File: config.mk
export PLATFORM = ihp-sg13g2
export DESIGN_NAME = speicher_zugriff_flat
export DESIGN_NICKNAME = d
export VERILOG_FILES = /design/src/rtl/speicher_zugriff_if.sv /design/src/rtl/speicher_zugriff.sv /design/src/flat_wrapper.sv
export SDC_FILE = /design/constraint.sdc
export NUM_CORES = 1
export LEC_CHECK = 0
export BUFFER_PORTS_ARGS = -buffer_cell sg13g2_buf_2
export CORE_UTILIZATION = 34
export CTS_CLUSTER_SIZE = 6
export DETAILED_ROUTE_END_ITERATION = 10
export HOLD_SLACK_MARGIN = 0.06
export PLACE_DENSITY = 0.6
export SKIP_CTS_REPAIR_TIMING = 1
export SLEW_MARGIN = 20
export SYNTH_ARGS = -nofsm -noshare
export SYNTH_HDL_FRONTEND = slang
export SYNTH_SLANG_ARGS = --single-unit
File: constraint.sdc
create_clock -name Clock -period 1.9 [get_ports Clock]
set_input_delay 0.285 -clock Clock [delete_from_list [all_inputs] [get_ports Clock]]
set_output_delay 0.285 -clock Clock [all_outputs]
set_load 0.02 [all_outputs]
File: src/rtl/speicher_zugriff_if.sv
// Data-memory bus between the load/store unit (master) and the memory (slave).
interface speicher_zugriff_if #(
  parameter int ADDR_WIDTH = 32
);
  logic [ADDR_WIDTH-1:0] MemAdresse;
  logic                  MemLesen;
  logic                  MemSchreiben;
  logic [3:0]            MemByteEnable;
  logic [31:0]           MemSchreibDaten;
  logic [31:0]           MemLeseDaten;
  logic                  MemBereit;

  modport master (
    output MemAdresse, MemLesen, MemSchreiben, MemByteEnable, MemSchreibDaten,
    input  MemLeseDaten, MemBereit
  );

  modport slave (
    input  MemAdresse, MemLesen, MemSchreiben, MemByteEnable, MemSchreibDaten,
    output MemLeseDaten, MemBereit
  );
endinterface

File: src/rtl/speicher_zugriff.sv
// Load/store unit: runs one data-memory transaction per writeback request and always
// answers with exactly one completion pulse, even on misalignment or bus timeout.
module speicher_zugriff #(
  parameter int ADDR_WIDTH = 32,
  parameter int TIMEOUT    = 255
) (
  input  logic                  Clock,
  input  logic                  Reset,
  input  logic                  LoadDatenSignal,
  input  logic                  StoreDatenSignal,
  input  logic [2:0]            Funct3,
  input  logic [ADDR_WIDTH-1:0] Adresse,
  input  logic [31:0]           SchreibDaten,
  output logic                  DatenGeladen,
  output logic                  DatenGespeichert,
  output logic [31:0]           LadeDaten,
  output logic                  Fehler,
  speicher_zugriff_if.master    memBus
);

  typedef enum logic [1:0] {IDLE, ZUGRIFF, FERTIG} stateT;

  localparam logic [31:0] TIMEOUT_LAST = 32'(TIMEOUT - 1);
  localparam bit          TIMEOUT_EN   = (TIMEOUT != 0);

  stateT                 state, nextState;
  logic                  isStore;
  logic [2:0]            funct3Reg;
  logic [1:0]            laneReg;
  logic [ADDR_WIDTH-1:0] addrReg;
  logic [3:0]            byteEnReg;
  logic [31:0]           storeDataReg;
  logic [31:0]           waitCount;

  logic                  requested, funct3Ok, misaligned, badRequest;
  logic                  accept, timeoutHit;
  logic [3:0]            byteEnNext;
  logic [31:0]           storeDataNext;
  logic [7:0]            laneByte;
  logic [15:0]           laneHalf;
  logic [31:0]           loadValue;

  // Both strobes high is treated as a load for the completion pulse; it is an error anyway.
  always_comb begin
    requested = LoadDatenSignal || StoreDatenSignal;
    funct3Ok  = 1'b0;
    if (StoreDatenSignal)
      funct3Ok = Funct3 inside {3'b000, 3'b001, 3'b010};
    else
      funct3Ok = Funct3 inside {3'b000, 3'b001, 3'b010, 3'b100, 3'b101};
    misaligned = 1'b0;
    case (Funct3[1:0])
      2'b01:   misaligned = Adresse[0];
      2'b10:   misaligned = (Adresse[1:0] != 2'b00);
      default: misaligned = 1'b0;
    endcase
    badRequest = (LoadDatenSignal && StoreDatenSignal) || !funct3Ok || misaligned;
  end

  always_comb begin
    byteEnNext    = 4'b1111;
    storeDataNext = SchreibDaten;
    if (StoreDatenSignal && !LoadDatenSignal) begin
      case (Funct3[1:0])
        2'b00: begin
          byteEnNext    = 4'b0001 << Adresse[1:0];
          storeDataNext = {4{SchreibDaten[7:0]}};
        end
        2'b01: begin
          byteEnNext    = 4'b0011 << {Adresse[1], 1'b0};
          storeDataNext = {2{SchreibDaten[15:0]}};
        end
        default: begin
          byteEnNext    = 4'b1111;
          storeDataNext = SchreibDaten;
        end
      endcase
    end
  end

  always_comb begin
    laneByte = memBus.MemLeseDaten[{laneReg, 3'b000} +: 8];
    laneHalf = laneReg[1] ? memBus.MemLeseDaten[31:16] : memBus.MemLeseDaten[15:0];
    case (funct3Reg)
      3'b000:  loadValue = {{24{laneByte[7]}}, laneByte};
      3'b100:  loadValue = {24'h0, laneByte};
      3'b001:  loadValue = {{16{laneHalf[15]}}, laneHalf};
      3'b101:  loadValue = {16'h0, laneHalf};
      default: loadValue = memBus.MemLeseDaten;
    endcase
  end

  always_ff @(posedge Clock or negedge Reset) begin
    if (!Reset)
      state <= IDLE;
    else
      state <= nextState;
  end

  always_comb begin
    nextState  = state;
    accept     = 1'b0;
    timeoutHit = 1'b0;
    unique case (state)
      IDLE: begin
        if (requested) begin
          accept    = 1'b1;
          nextState = badRequest ? FERTIG : ZUGRIFF;
        end
      end
      ZUGRIFF: begin
        if (memBus.MemBereit) begin
          nextState = FERTIG;
        end else if (TIMEOUT_EN && (waitCount == TIMEOUT_LAST)) begin
          timeoutHit = 1'b1;
          nextState  = FERTIG;
        end
      end
      FERTIG:  nextState = IDLE;
      default: nextState = IDLE;
    endcase
  end

  // Request context is latched once on acceptance so the bus sees stable values while waiting.
  always_ff @(posedge Clock or negedge Reset) begin
    if (!Reset) begin
      isStore      <= 1'b0;
      funct3Reg    <= 3'b000;
      laneReg      <= 2'b00;
      addrReg      <= '0;
      byteEnReg    <= 4'b0000;
      storeDataReg <= 32'h0;
      waitCount    <= 32'h0;
      LadeDaten    <= 32'h0;
      Fehler       <= 1'b0;
    end else if (accept) begin
      isStore      <= StoreDatenSignal && !LoadDatenSignal;
      funct3Reg    <= Funct3;
      laneReg      <= Adresse[1:0];
      addrReg      <= {Adresse[ADDR_WIDTH-1:2], 2'b00};
      byteEnReg    <= byteEnNext;
      storeDataReg <= storeDataNext;
      waitCount    <= 32'h0;
      Fehler       <= badRequest;
    end else if (state == ZUGRIFF) begin
      if (memBus.MemBereit) begin
        if (!isStore)
          LadeDaten <= loadValue;
      end else if (timeoutHit) begin
        Fehler <= 1'b1;
      end else begin
        waitCount <= waitCount + 32'h1;
      end
    end
  end

  assign memBus.MemLesen        = (state == ZUGRIFF) && !isStore;
  assign memBus.MemSchreiben    = (state == ZUGRIFF) && isStore;
  assign memBus.MemAdresse      = addrReg;
  assign memBus.MemByteEnable   = byteEnReg;
  assign memBus.MemSchreibDaten = storeDataReg;
  assign DatenGeladen           = (state == FERTIG) && !isStore;
  assign DatenGespeichert       = (state == FERTIG) && isStore;

endmodule

File: src/flat_wrapper.sv
// flat-port wrapper written by rule: the top's interface ports become plain ports
module speicher_zugriff_flat 
#(
  parameter int ADDR_WIDTH = 32,
  parameter int TIMEOUT    = 255
)
  (Clock, Reset, LoadDatenSignal, StoreDatenSignal, Funct3, Adresse, SchreibDaten, DatenGeladen, DatenGespeichert, LadeDaten, Fehler, memBus_MemAdresse, memBus_MemLesen, memBus_MemSchreiben, memBus_MemByteEnable, memBus_MemSchreibDaten, memBus_MemLeseDaten, memBus_MemBereit);
  speicher_zugriff_if #(.ADDR_WIDTH(ADDR_WIDTH)) memBus_i ();
  input  logic Clock;
  input  logic Reset;
  input  logic LoadDatenSignal;
  input  logic StoreDatenSignal;
  input  logic [2:0] Funct3;
  input  logic [ADDR_WIDTH-1:0] Adresse;
  input  logic [31:0] SchreibDaten;
  output logic DatenGeladen;
  output logic DatenGespeichert;
  output logic [31:0] LadeDaten;
  output logic Fehler;
  output wire logic [$bits(memBus_i.MemAdresse)-1:0] memBus_MemAdresse;
  output wire logic [$bits(memBus_i.MemLesen)-1:0] memBus_MemLesen;
  output wire logic [$bits(memBus_i.MemSchreiben)-1:0] memBus_MemSchreiben;
  output wire logic [$bits(memBus_i.MemByteEnable)-1:0] memBus_MemByteEnable;
  output wire logic [$bits(memBus_i.MemSchreibDaten)-1:0] memBus_MemSchreibDaten;
  input wire logic [$bits(memBus_i.MemLeseDaten)-1:0] memBus_MemLeseDaten;
  input wire logic [$bits(memBus_i.MemBereit)-1:0] memBus_MemBereit;
  assign memBus_MemAdresse = memBus_i.MemAdresse;
  assign memBus_MemLesen = memBus_i.MemLesen;
  assign memBus_MemSchreiben = memBus_i.MemSchreiben;
  assign memBus_MemByteEnable = memBus_i.MemByteEnable;
  assign memBus_MemSchreibDaten = memBus_i.MemSchreibDaten;
  assign memBus_i.MemLeseDaten = memBus_MemLeseDaten;
  assign memBus_i.MemBereit = memBus_MemBereit;
  speicher_zugriff #(.ADDR_WIDTH(ADDR_WIDTH), .TIMEOUT(TIMEOUT)) u_core (.Clock(Clock), .Reset(Reset), .LoadDatenSignal(LoadDatenSignal), .StoreDatenSignal(StoreDatenSignal), .Funct3(Funct3), .Adresse(Adresse), .SchreibDaten(SchreibDaten), .DatenGeladen(DatenGeladen), .DatenGespeichert(DatenGespeichert), .LadeDaten(LadeDaten), .Fehler(Fehler), .memBus(memBus_i));
endmodule
== Word-level counts from Yosys, hierarchy flattened ==
Index checks and enable logic that the tools add are counted.

* Output and inout bits: 105
* Flip-flop bits (word level): 139
* Word-level logic and storage cells: 83
* Input bits: 104

* Add/subtract/negate cells: 1
* Reduce and logical (&&, ||, !) cells: 25
* Shifts and indexed selects: 3
* Multiplexer cells: 26
* Equality and inequality tests: 16
* Bitwise logic cells: 2

{| class="wikitable"
|+ Operators by type and width
! cell !! number
|-
| $mux 32 || 5
|-
| $pmux 32 s4 || 1
|-
| $pmux 32 s2 || 1
|-
| $add 32x1->32 const B || 1
|-
| $eq 32x8->1 const B || 1
|-
| $shiftx 32x6->8 || 1
|-
| $mux 16 || 1
|-
| $eq 3x3->1 const B || 4
|-
| $mux 1 || 10
|-
| $mux 2 || 4
|-
| $pmux 4 s2 || 1
|-
| $eq 3x1->1 const B || 2
|-
| $logic_and 1x1->1 || 6
|-
| $logic_not 3->1 || 2
|-
| $ne 2x1->1 const B || 3
|-
| $reduce_and 3->1 || 2
|-
| $reduce_bool 2->1 || 3
|-
| $reduce_bool 5->1 || 1
|-
| $eq 2x1->1 const B || 2
|-
| $eq 2x2->1 const B || 2
|-
| $logic_not 2->1 || 2
|-
| $mux 4 || 1
|-
| $pmux 2 s2 || 1
|-
| $reduce_and 4->1 || 1
|-
| other kinds (10) || 15
|}

== Depth between registers and ports, before layout ==
Gate-level depths: netlist of run 1.

* Word-level depth: 9
* Depth in mapped cells: 8
* Gate-level depth less buffers: 5

== Worst setup path before layout of run 1 ==
No wires, ideal clock.

* Kind: flip-flop to flip-flop
* Start: register u_core.waitCount[12]
* End: register u_core.waitCount[29]
* Setup time: 0.122 ns
* Required time: 1.778 ns
* Slack: 0.599 ns
* Period minus slack after synthesis: 1.301 ns
* Arrival: 1.179 ns
* Stages on the path, launching flop included: 7
* Buffers on the path: 1
* Cells stage by stage: dfrbpq_1 -> nand4_1 -> or4_1 -> buf_4 -> or2_2 -> nor4_1 -> mux2_1

* Word-level cells in the longest chain between the ends: 6
* Elaborated cells between the ends (all ways): 11
* Classes of those cells: add/sub (1); eq/ne (2); mux (7); reduce/logical (1)

{| class="wikitable"
|+ RTL lines
! element !! RTL line !! RTL
|-
| from (decl) || speicher_zugriff.sv:33 || <nowiki>logic [31:0] waitCount;</nowiki>
|-
| from (signal assigned) || speicher_zugriff.sv:152 || <nowiki>waitCount <= waitCount + 32'h1;</nowiki>
|-
| branches (longest 6 deep; another with $add 32x1->32) || - ||
|}

Several ways; the timed one is not identified. The select of a mux whose other input is x is not followed.
A chain may end at the register's enable or synchronous reset.

== Worst setup path in the final report of run 1 ==
* Start: register u_core.waitCount[4]
* End: register u_core.waitCount[27]

The elaborated chain is that of the path after synthesis.

==> summary.txt, run 1 <==
status - finished with violations
Final Cycle Share - 76.2%
post-synthesis mux area share - 13.0%
Starting Density - 35.0%
Hold Crit Class - in -> reg
hold slack final - 0.103 ns
TritonCTS clock tree - done
Power Dens Cells - 746 nW/um^2
DRT Pass-1 Iters - 4
ranking of synthesized cells by area - dfrbpq_1, mux2_1, nand2_1
final WL - 28500 um
cell taking the most area after synthesis - dfrbpq_1
clock latency on the worst-skew pair - 0.37 ns
CP required - 2.15 ns
drt initial violations - 295
compound-cell area share of the yosys netlist - 9.66%
Fmax - 691 MHz
Root Driver - buf_8
DRC Markers - 0
Tot Pwr - 11.8 mW
Die Ht - 225 um
cell depth of the worst hold path - 3
GRT Util Overall - 7.41%
Yosys top cell area share - 55.5%
post-synth cell types - 35
mapped cell area - 12300 um^2
hold_sp - memBus_MemLeseDaten[24]
Routed Metal2 length - 15400 um
Routed wire per std cell - 30.1 um
via count of the routed design - 5671
mean area per synthesized cell - 18.9 um^2
Metal3 Use GR - 11.6%
cts bufs inserted - 49
total die area - 50600 um^2
Max IR drop VDD - 6870 uV
Slew Limit Fails - 0
Well Taps - 0
grt peak-use layer - Metal2
nets - 1041
gr ovfl total - 0
main combinational cell family by area after synthesis - simple AND/OR/NAND/NOR gates
largest net degree at the start of global routing - 17
min cycle time layout - 1.45 ns
via/cell ratio - 5.99
setup repair after global routing missed its margin - no
Worst-Margin Slew - 0.415 ns
final setup fails - 0
yosys warns - 1
Core ar. - 35100 um^2
maximum clock path buffer count - 3
GR Util Metal4 - 0.104%
Slew HR - 83.5%
Port-buffer cells - 206
CTS H-tree lvls - 5
Metal3 WL post-DR - 12600 um
failing checks - fanout limit
R2R depth - 5
FF-to-FF End - u_core.waitCount[27]
FF+latch count, synth - 139
layout cell share with drive strength beyond 1 - 27.9%
vias in the first global route - 6004
row count - 49
Hold Path End - u_core.LadeDaten[24]
Reg clk slew, reported paths - 0.03 ns
DP Area - 14300 um^2
first-pass GRT wire length - 42900 um
post-synthesis simple-gate area fraction - 15.2%
Worst Path Arrival - 1.69 ns
# IOs - 209
Routed Antenna Nets - 0
Worst Path Max Fanout - 7
max-fanout violation count - 1
grt Metal2 use - 18.7%
Max Cap Viol - 0
Syn-to-layout area delta - 29.3%
wire length on Metal4 - 412 um
initial antenna violation count - 0
sequential area share after synthesis - 55.5%
GPL Wtd Cong - 0.536
fill cell count - 2058
Worst Setup Start Kind - flip-flop
Synth Instances - 649
Setup crit end kind - flip-flop
Antenna Cells - 0
Reg2Reg Setup Slack - 0.45 ns
xor-xnor portion of the synthesized cell area - 1.54%
Die W - 225 um
hpwl dp - 22700 um
setup_tns - 0 ns
FF-to-FF Start - u_core.waitCount[4]
clk_skew - 0.00769 ns
Hold Vio Cnt, Final - 0
critical path type - reg -> reg
static leakage - 1320 nW
clk sinks - 139
final instance area - 15900 um^2
## logic make-up (layout without fill, tap and decap cells)
logic type | Yosys count | in the layout
DFF | 139 | 139
other | 1 | 2
and+or+nand+nor | 208 | 208
buffers and inverters | 85 | 381
muxes | 87 | 87
xor gates and xnor gates | 13 | 13
AOI/OAI and AO/OA | 116 | 116
## Yosys cell counts, drive strengths merged
library cell and number:
nand3b 4, buf 48, and2 9, and4 6, nand3 12, a21o 11
or4 4, or3 6, mux2 86, nor2b 19, or2 5, nand4 10
a221oi 7, a21oi 28, tielo 1, nand2b 5, nand2 54, dfrbpq 139
xor2 4, o21ai 39, mux4 1, nor4 13, and3 3, nor3 12
nor2 46, inv 37, a22oi 31, xnor2 9
## cells in the final DEF, fill, tap and decap left out, types with 9 or more instances in the layout
master / instances
nor2b_1: 19
a21o_1: 11
dfrbpq_1: 139
and2_1: 9
inv_1: 48
nor2_1: 45
xnor2_1: 9
buf_2: 210
buf_16: 16
buf_8: 33
a22oi_1: 31
buf_1: 74
nand4_1: 10
o21ai_1: 39
nand2_1: 54
nand3_1: 12
mux2_1: 86
a21oi_1: 28
nor4_1: 13
nor3_1: 11
## stage by stage
step	cells	utilization, %	setup slack, ns
2_1_floorplan	650	-	0.600
3_3_place_gp	886	40.7	0.475
3_5_place_dp	886	40.7	0.443
4_1_cts	946	45.2	0.447
5_1_grt	946	45.2	0.340
6_report	946	45.2	0.452
## per-layer routing
| layer | up-vias | share of wire, % |
|---|---|---|
| Metal1 | 2960 | - |
| Metal2 | 2634 | 54 |
| Metal3 | 77 | 44 |
| Metal4 | 0 | 1.4 |
| Metal5 | - | 0 |
## worst max-delay path by stage
stage / from / end / slack [ns] / cells past startpoint
2_1_floorplan: u_core.waitCount[12] / u_core.waitCount[29] / 0.60 / 6
3_3_place_gp: LoadDatenSignal / u_core.memBus.MemAdresse[31] / 0.47 / 6
3_5_place_dp: LoadDatenSignal / u_core.memBus.MemSchreibDaten[29] / 0.44 / 8
4_1_cts: u_core.waitCount[4] / u_core.waitCount[27] / 0.45 / 5
5_1_grt: u_core.waitCount[4] / u_core.waitCount[27] / 0.34 / 5
6_report: u_core.waitCount[4] / u_core.waitCount[27] / 0.45 / 5
## power breakdown
group / internal [mW] / switching (mW) / total [mW]
Sequential: 5.20 / 0.363 / 5.57
Clock: 2.51 / 1.05 / 3.56
Combinational: 1.20 / 1.51 / 2.71
## registers in the layout, indices dropped and copies added (netlist names)
signal / cells
u_core.state: 2
u_core.isStore: 1
u_core.laneReg: 2
u_core.LadeDaten: 32
u_core.memBus.MemByteEnable: 4
u_core.memBus.MemAdresse: 30
u_core.Fehler: 1
u_core.funct3Reg: 3
u_core.waitCount: 32
u_core.memBus.MemSchreibDaten: 32
## area by class of cell
cell class              count  area (um^2)  area share, %
repair buffers            284         2440           15.4
clock buffers              49         1500           9.48
inverters                  37          201           1.27
multi-input cells         424         4840           30.5
tie cells                   2         14.5         0.0915
clock inverters            11         59.9          0.377
flip-flops and latches    139         6810           42.9
## critical path, stage by stage, from the launching register on
cell	delay (ns)
dfrbpq_1	0.22
and4_1	0.27
nand4_1	0.25
or2_2	0.21
nor4_1	0.18
mux2_1	0.20
Note: power is estimated with default switching activity, not from simulation.
==> run 2: changes to the inputs <==
- PLACE_DENSITY: 0.6 -> 0.62
- clock period: 1.9 -> 1.3 ns (I/O delays scaled with it)
==> run 2 against run 1 <==
  * The run still ends with fanout limit unresolved
  * Routed wire length up 6.2%
  * Critical endpoint is now u_core.waitCount[20]
  * Sequential power up 45%
  * Non-clock buffer count up 106
  * Count of clock-buffer cells in the layout unchanged
  * Global-route usage up 0.091 points
  * Critical path type unchanged
  * Utilization up 4.7 points
  * Die area unchanged
  * Largest cell class unchanged
  * Clock power up 47%
==> summary.txt, run 2 (synthesis gave the netlist of run 1 again) <==
status - finished with violations
failing checks - fanout limit
final WL - 30200 um (+6.2%)
first-pass GRT wire length - 43700 um (+1.8%)
DP Area - 14700 um^2 (+2.9%)
Port-buffer cells - 206 (unchanged)
gr ovfl total - 0 (unchanged)
Root Driver - buf_8
most common cell after layout, fill and taps aside - buf_2
clk_skew - 0.00808 ns (+0.000393 ns)
total die area - 50600 um^2 (unchanged)
FF-to-FF Start - u_core.waitCount[3]
# IOs - 209 (unchanged)
hpwl dp - 22800 um (+0.49%)
maximum clock path buffer count - 3 (unchanged)
Hold Crit Class - in -> reg
Well Taps - 0 (unchanged)
Syn-to-layout area delta - 42.7%
Post-Route Utilization - 49.9% (+4.7 points)
nets - 1147 (+10%)
wire length on Metal4 - 728 um (+77%)
hold_sp - memBus_MemLeseDaten[11]
Fmax - 792 MHz (+15%)
Worst Path Max Fanout - 4 (-3)
Max Cap Viol - 0 (unchanged)
most frequent cells in the layout - buf_2, dfrbpq_1, mux2_1
setup repair after global routing missed its margin - yes
max-fanout violation count - 1 (unchanged)
Routed Metal2 length - 16600 um (+7.4%)
Worst Path Arrival - 1.50 ns (-0.19 ns)
Final Cycle Share - 97.1% (+21 points)
fill cell count - 1959 (-4.8%)
Slew HR - 87.3% (+3.8 points)
DRT Pass-1 Iters - 4 (unchanged)
final setup fails - 0 (unchanged)
Hold Path End - u_core.LadeDaten[11]
final instance area - 17500 um^2 (+10%)
Core ar. - 35100 um^2 (unchanged)
Tot Pwr - 17.6 mW (+49%)
initial antenna violation count - 0 (unchanged)
vias in the first global route - 6181 (+2.9%)
Die W - 225 um (unchanged)
Power Dens Cells - 1000 nW/um^2 (+35%)
FF-to-FF End - u_core.waitCount[20]
cell depth of the worst hold path - 3 (unchanged)
Slew Limit Fails - 0 (unchanged)
Starting Density - 35.0% (unchanged)
Die Ht - 225 um (unchanged)
CP required - 1.54 ns (-0.61 ns)
Worst Setup Start Kind - flip-flop
Worst-Margin Slew - 0.319 ns (-0.0962 ns)
GRT Util Overall - 7.50% (+0.091 points)
Hold Vio Cnt, Final - 0 (unchanged)
largest net degree at the start of global routing - 17 (unchanged)
clock latency on the worst-skew pair - 0.37 ns (about the same)
TritonCTS clock tree - done
worst slack at placement - 0.0141 ns (-0.429 ns)
R2R depth - 6 (+1)
row count - 49 (unchanged)
Setup crit end kind - flip-flop
via/cell ratio - 5.81 (-3.0%)
Metal3 WL post-DR - 12900 um (+2.2%)
CTS H-tree lvls - 5 (unchanged)
critical path type - reg -> reg
DRC Markers - 0 (unchanged)
Reg clk slew, reported paths - 0.03 ns (about the same)
static leakage - 1250 nW (-5.5%)
drt initial violations - 296 (+0.34%)
layout cell share with drive strength beyond 1 - 29.6% (+1.7 points)
via count of the routed design - 6116 (+7.8%)
final worst setup slack - 0.0379 ns (-0.414 ns)
Antenna Cells - 0 (unchanged)
clk sinks - 139 (unchanged)
Reg2Reg Setup Slack - 0.04 ns (-0.41 ns)
min cycle time layout - 1.26 ns (-0.186 ns)
GPL Wtd Cong - 0.535 (-0.34%)
Routed wire per std cell - 28.7 um (-4.5%)
cts bufs inserted - 49 (unchanged)
Routed Antenna Nets - 0 (unchanged)
Max IR drop VDD - 11400 uV (+66%)
-- run 2: cell count changes in the layout (fill, tap and decap cells not counted), moves of 5 or more --
cell and delta:
nor4_2 +6, nor4_1 -6, buf_1 +10, dlygate4sd3_1 +67, buf_2 +18, buf_4 +6
buf_8 +5
-- run 2: layer usage --
layer	vias to the layer above	track usage [%]	part of all wire (%)
Metal3	98	12.0	43
Metal4	5	0.0691	2.4
Metal1	3178	-	-
Metal5	-	0	0.060
Metal2	2835	18.6	55
-- run 2: stage by stage --
step,TNS (ns),std cells,hold slack (ns)
6_report,0,1052,0.0735
3_5_place_dp,0,923,0.275
5_1_grt,-0.135,1052,0.0596
3_3_place_gp,0,923,0.272
4_1_cts,-0.00984,983,-0.0245
2_1_floorplan,0,650,0.279
-- run 2: how the worst max path moves through the flow --
stage                         start              endpoint  slack [ns]  depth (start not counted)
6_report        u_core.waitCount[3]  u_core.waitCount[20]        0.04                          6
5_1_grt         u_core.waitCount[3]  u_core.waitCount[20]       -0.05                          6
4_1_cts         u_core.waitCount[2]  u_core.waitCount[19]       -0.01                          6
3_5_place_dp    u_core.waitCount[2]  u_core.waitCount[19]        0.01                          6
3_3_place_gp   u_core.waitCount[15]   u_core.waitCount[3]        0.03                          6
2_1_floorplan  u_core.waitCount[11]  u_core.waitCount[29]       0.005                          6
-- run 2: cell type report --
type	instances	area [um^2]	area share, %
inverters	37	201	1.15
clock inverters	11	59.9	0.342
repair buffers	390	3980	22.7
clock buffers	49	1500	8.59
flip-flops and latches	139	6810	38.9
multi-input cells	424	4940	28.2
tie cells	2	14.5	0.0829
-- run 2: where the power goes --
group / total, mW / switching (mW) / internal, mW
clock network: 5.24 / 1.57 / 3.67
registers: 8.10 / 0.499 / 7.61
logic: 4.25 / 2.28 / 1.96
-- run 2: worst max-delay path, cell delays in order (launching register included) --
cell	delay, ns
dfrbpq_1	0.18
and4_2	0.22
nand4_1	0.19
buf_2	0.14
or4_1	0.20
or3_1	0.14
a21oi_1	0.07
==> run 3: changes to the inputs <==
==> constraint.sdc (replaced) <==
create_clock -name Clock -period 1.3 [get_ports Clock]
set_input_delay 0.065 -clock Clock [delete_from_list [all_inputs] [get_ports Clock]]
set_output_delay 0.065 -clock Clock [all_outputs]
set_load 0.02 [all_outputs]
==> run 3 against run 2 <==
  * The run still ends with fanout limit unresolved
  * Register-to-register slack barely moved
  * Utilization rose by 1.6 points
  * Design area rose by 3.2%
  * Final cell count rose by 3.7%
  * Routed wire length rose by 3.0%
  * Clock skew rose by 0.0014 ns
  * Worst setup slack improved by 0.012 ns
  * Critical path depth fell by 1
  * Critical path type unchanged
==> summary.txt, run 3 (synthesis gave the netlist of run 1 again) <==
CP required - 1.54 ns (about the same)
final setup fails - 0 (unchanged)
Final Cycle Share - 96.2% (-0.91 points)
Routed Metal2 length - 17500 um (+5.8%)
TritonCTS clock tree - done
nets - 1186 (+3.4%)
Slew HR - 86.6% (-0.64 points)
Die W - 225 um (unchanged)
Worst-Margin Slew - 0.335 ns (+0.0161 ns)
hold_sp - StoreDatenSignal
Pint - 13.3 mW (+0.32%)
cts bufs inserted - 49 (unchanged)
critical path type - reg -> reg
via count of the routed design - 6329 (+3.5%)
drt initial violations - 315 (+6.4%)
Max Cap Viol - 0 (unchanged)
Clk pwr share - 29.5% (-0.3 points)
Hold Vio Cnt, Final - 0 (unchanged)
sequential power share - 46.0% (about the same)
vias in the first global route - 6198 (+0.28%)
max layer used - Metal4
Slew Limit Fails - 0 (unchanged)
Hold Crit Class - in -> reg
Tot Pwr - 17.7 mW (+0.41%)
static leakage - 1220 nW (-2.0%)
status - finished with violations
largest net degree at the start of global routing - 17 (unchanged)
delay-heaviest family, CP - multiplexers
total die area - 50600 um^2 (unchanged)
Port-buffer cells - 206 (unchanged)
Fmax - 800 MHz (+0.94%)
R2R depth - 5 (-1)
switching part of the total power - 24.8% (+0.066 points)
Power Dens Cells - 977 nW/um^2 (-2.7%)
DP Area - 14600 um^2 (-0.76%)
clock latency on the worst-skew pair - 0.37 ns (about the same)
Max IR drop VDD - 14500 uV (+27%)
Antenna Cells - 0 (unchanged)
clk sinks - 139 (unchanged)
final instance area - 18100 um^2 (+3.2%)
via/cell ratio - 5.80 (-0.22%)
Setup crit end kind - flip-flop
DRT Pass-1 Iters - 4 (unchanged)
slowest stage delay, CP - 0.37 ns (+0.15 ns)
# IOs - 209 (unchanged)
FF-to-FF Start - u_core.laneReg[1]
min cycle time layout - 1.25 ns (-0.0118 ns)
Root Driver - buf_8
initial antenna violation count - 0 (unchanged)
wire length on Metal4 - 768 um (+5.5%)
slowest CP cell - dlygate4sd3_1
Reg2Reg Setup Slack - 0.05 ns (about the same)
max-fanout violation count - 1 (unchanged)
Hold Path End - u_core.state[1]
worst path cell trace - mux4_1 -> nand2_1 -> nand3_1 -> mux2_1 -> dlygate4sd3_1
GRT Util Overall - 7.49% (-0.013 points)
Routed Antenna Nets - 0 (unchanged)
Die Ht - 225 um (unchanged)
Worst Path Max Fanout - 5 (+1)
most frequent cells in the layout - buf_2, dfrbpq_1, dlygate4sd3_1
Core ar. - 35100 um^2 (unchanged)
most common cell after layout, fill and taps aside - buf_2
clk_skew - 0.00944 ns (+0.00135 ns)
combinational share of power - 24.5% (+0.4 points)
final WL - 31100 um (+3.0%)
layout cell share with drive strength beyond 1 - 27.4% (-2.2 points)
cell depth of the worst hold path - 5 (+2)
Metal3 WL post-DR - 12800 um (-0.54%)
Reg clk slew, reported paths - 0.02 ns (about the same)
Well Taps - 0 (unchanged)
FF-to-FF End - u_core.LadeDaten[7]
maximum clock path buffer count - 3 (unchanged)
Starting Density - 35.0% (unchanged)
Routed wire per std cell - 28.5 um (-0.67%)
Worst Setup Start Kind - flip-flop
Switch Pwr - 4.38 mW (+0.68%)
DRC Markers - 0 (unchanged)
Worst Path Arrival - 1.49 ns (about the same)
row count - 49 (unchanged)
WP buf/inv - 1 (unchanged)
GPL Wtd Cong - 0.539 (+0.84%)
Syn-to-layout area delta - 47.2%
first-pass GRT wire length - 44000 um (+0.59%)
gr ovfl total - 0 (unchanged)
failing checks - fanout limit
CTS H-tree lvls - 5 (unchanged)
hpwl dp - 22800 um (-0.23%)
run 3: cell types whose count changed in the layout (fill, tap and decap cells not counted), sizes merged:
cell / previous run / this run
dlygate4sd3: 67 / 109
buf: 372 / 369
run 3: layer usage:
layer   track usage, %  vias up
Metal3            11.6      127
Metal4               0        0
Metal2            19.1     2942
Metal5               0        -
Metal1               -     3260
run 3: how the worst max path moves through the flow:
stage | slack (ns) | endpoint | cells after the start | from
finish | 0.05 | u_core.LadeDaten[7] | 5 | u_core.laneReg[1]
global route | -0.02 | u_core.waitCount[14] | 8 | u_core.waitCount[13]
floorplan | 0.005 | u_core.waitCount[29] | 6 | u_core.waitCount[11]
CTS | 0.03 | u_core.waitCount[27] | 5 | u_core.waitCount[12]
global placement | 0.05 | u_core.waitCount[14] | 5 | u_core.waitCount[7]
detailed placement | 0.04 | u_core.waitCount[27] | 5 | u_core.waitCount[12]
run 3: power by group through the flow:
stage	registers (mW)	logic (mW)	clock network (mW)
finish	8.13	4.32	5.21
global route	8.24	4.67	5.51
CTS	8.13	4.09	5.27
detailed placement	8.15	4.09	0
global placement	8.14	4.04	0
floorplan	8.75	1.61	0
run 3: stage by stage:
stage                     setup TNS, ns  worst slack (ns)  util (%)  hold slack (ns)  cells
after floorplan                       0           0.00459         -            0.162    650
after global placement                0            0.0486      41.6            0.251    917
after detailed placement              0            0.0387      41.6            0.248    917
after CTS                             0            0.0346      46.1           -0.142    977
after global routing            -0.0438           -0.0238      51.5           0.0603   1091
final                                 0            0.0497      51.5           0.0513   1091
run 3: cell type report:
cell class,count,area [um^2]
clock buffers,49,1500
clock inverters,11,59.9
fillers,1923,17000
inverters,37,201
multi-input cells,424,4910
flip-flops and latches,139,6810
tie cells,2,14.5
repair buffers,429,4570
run 3: worst reg2reg max path, delay by kind of cell, from the launching register on:
kind                   cells  stage delay [ns]
and+or+nand+nor            2             0.15
DFF                        1             0.24
buffers and inverters      1             0.37
muxes                      2             0.38
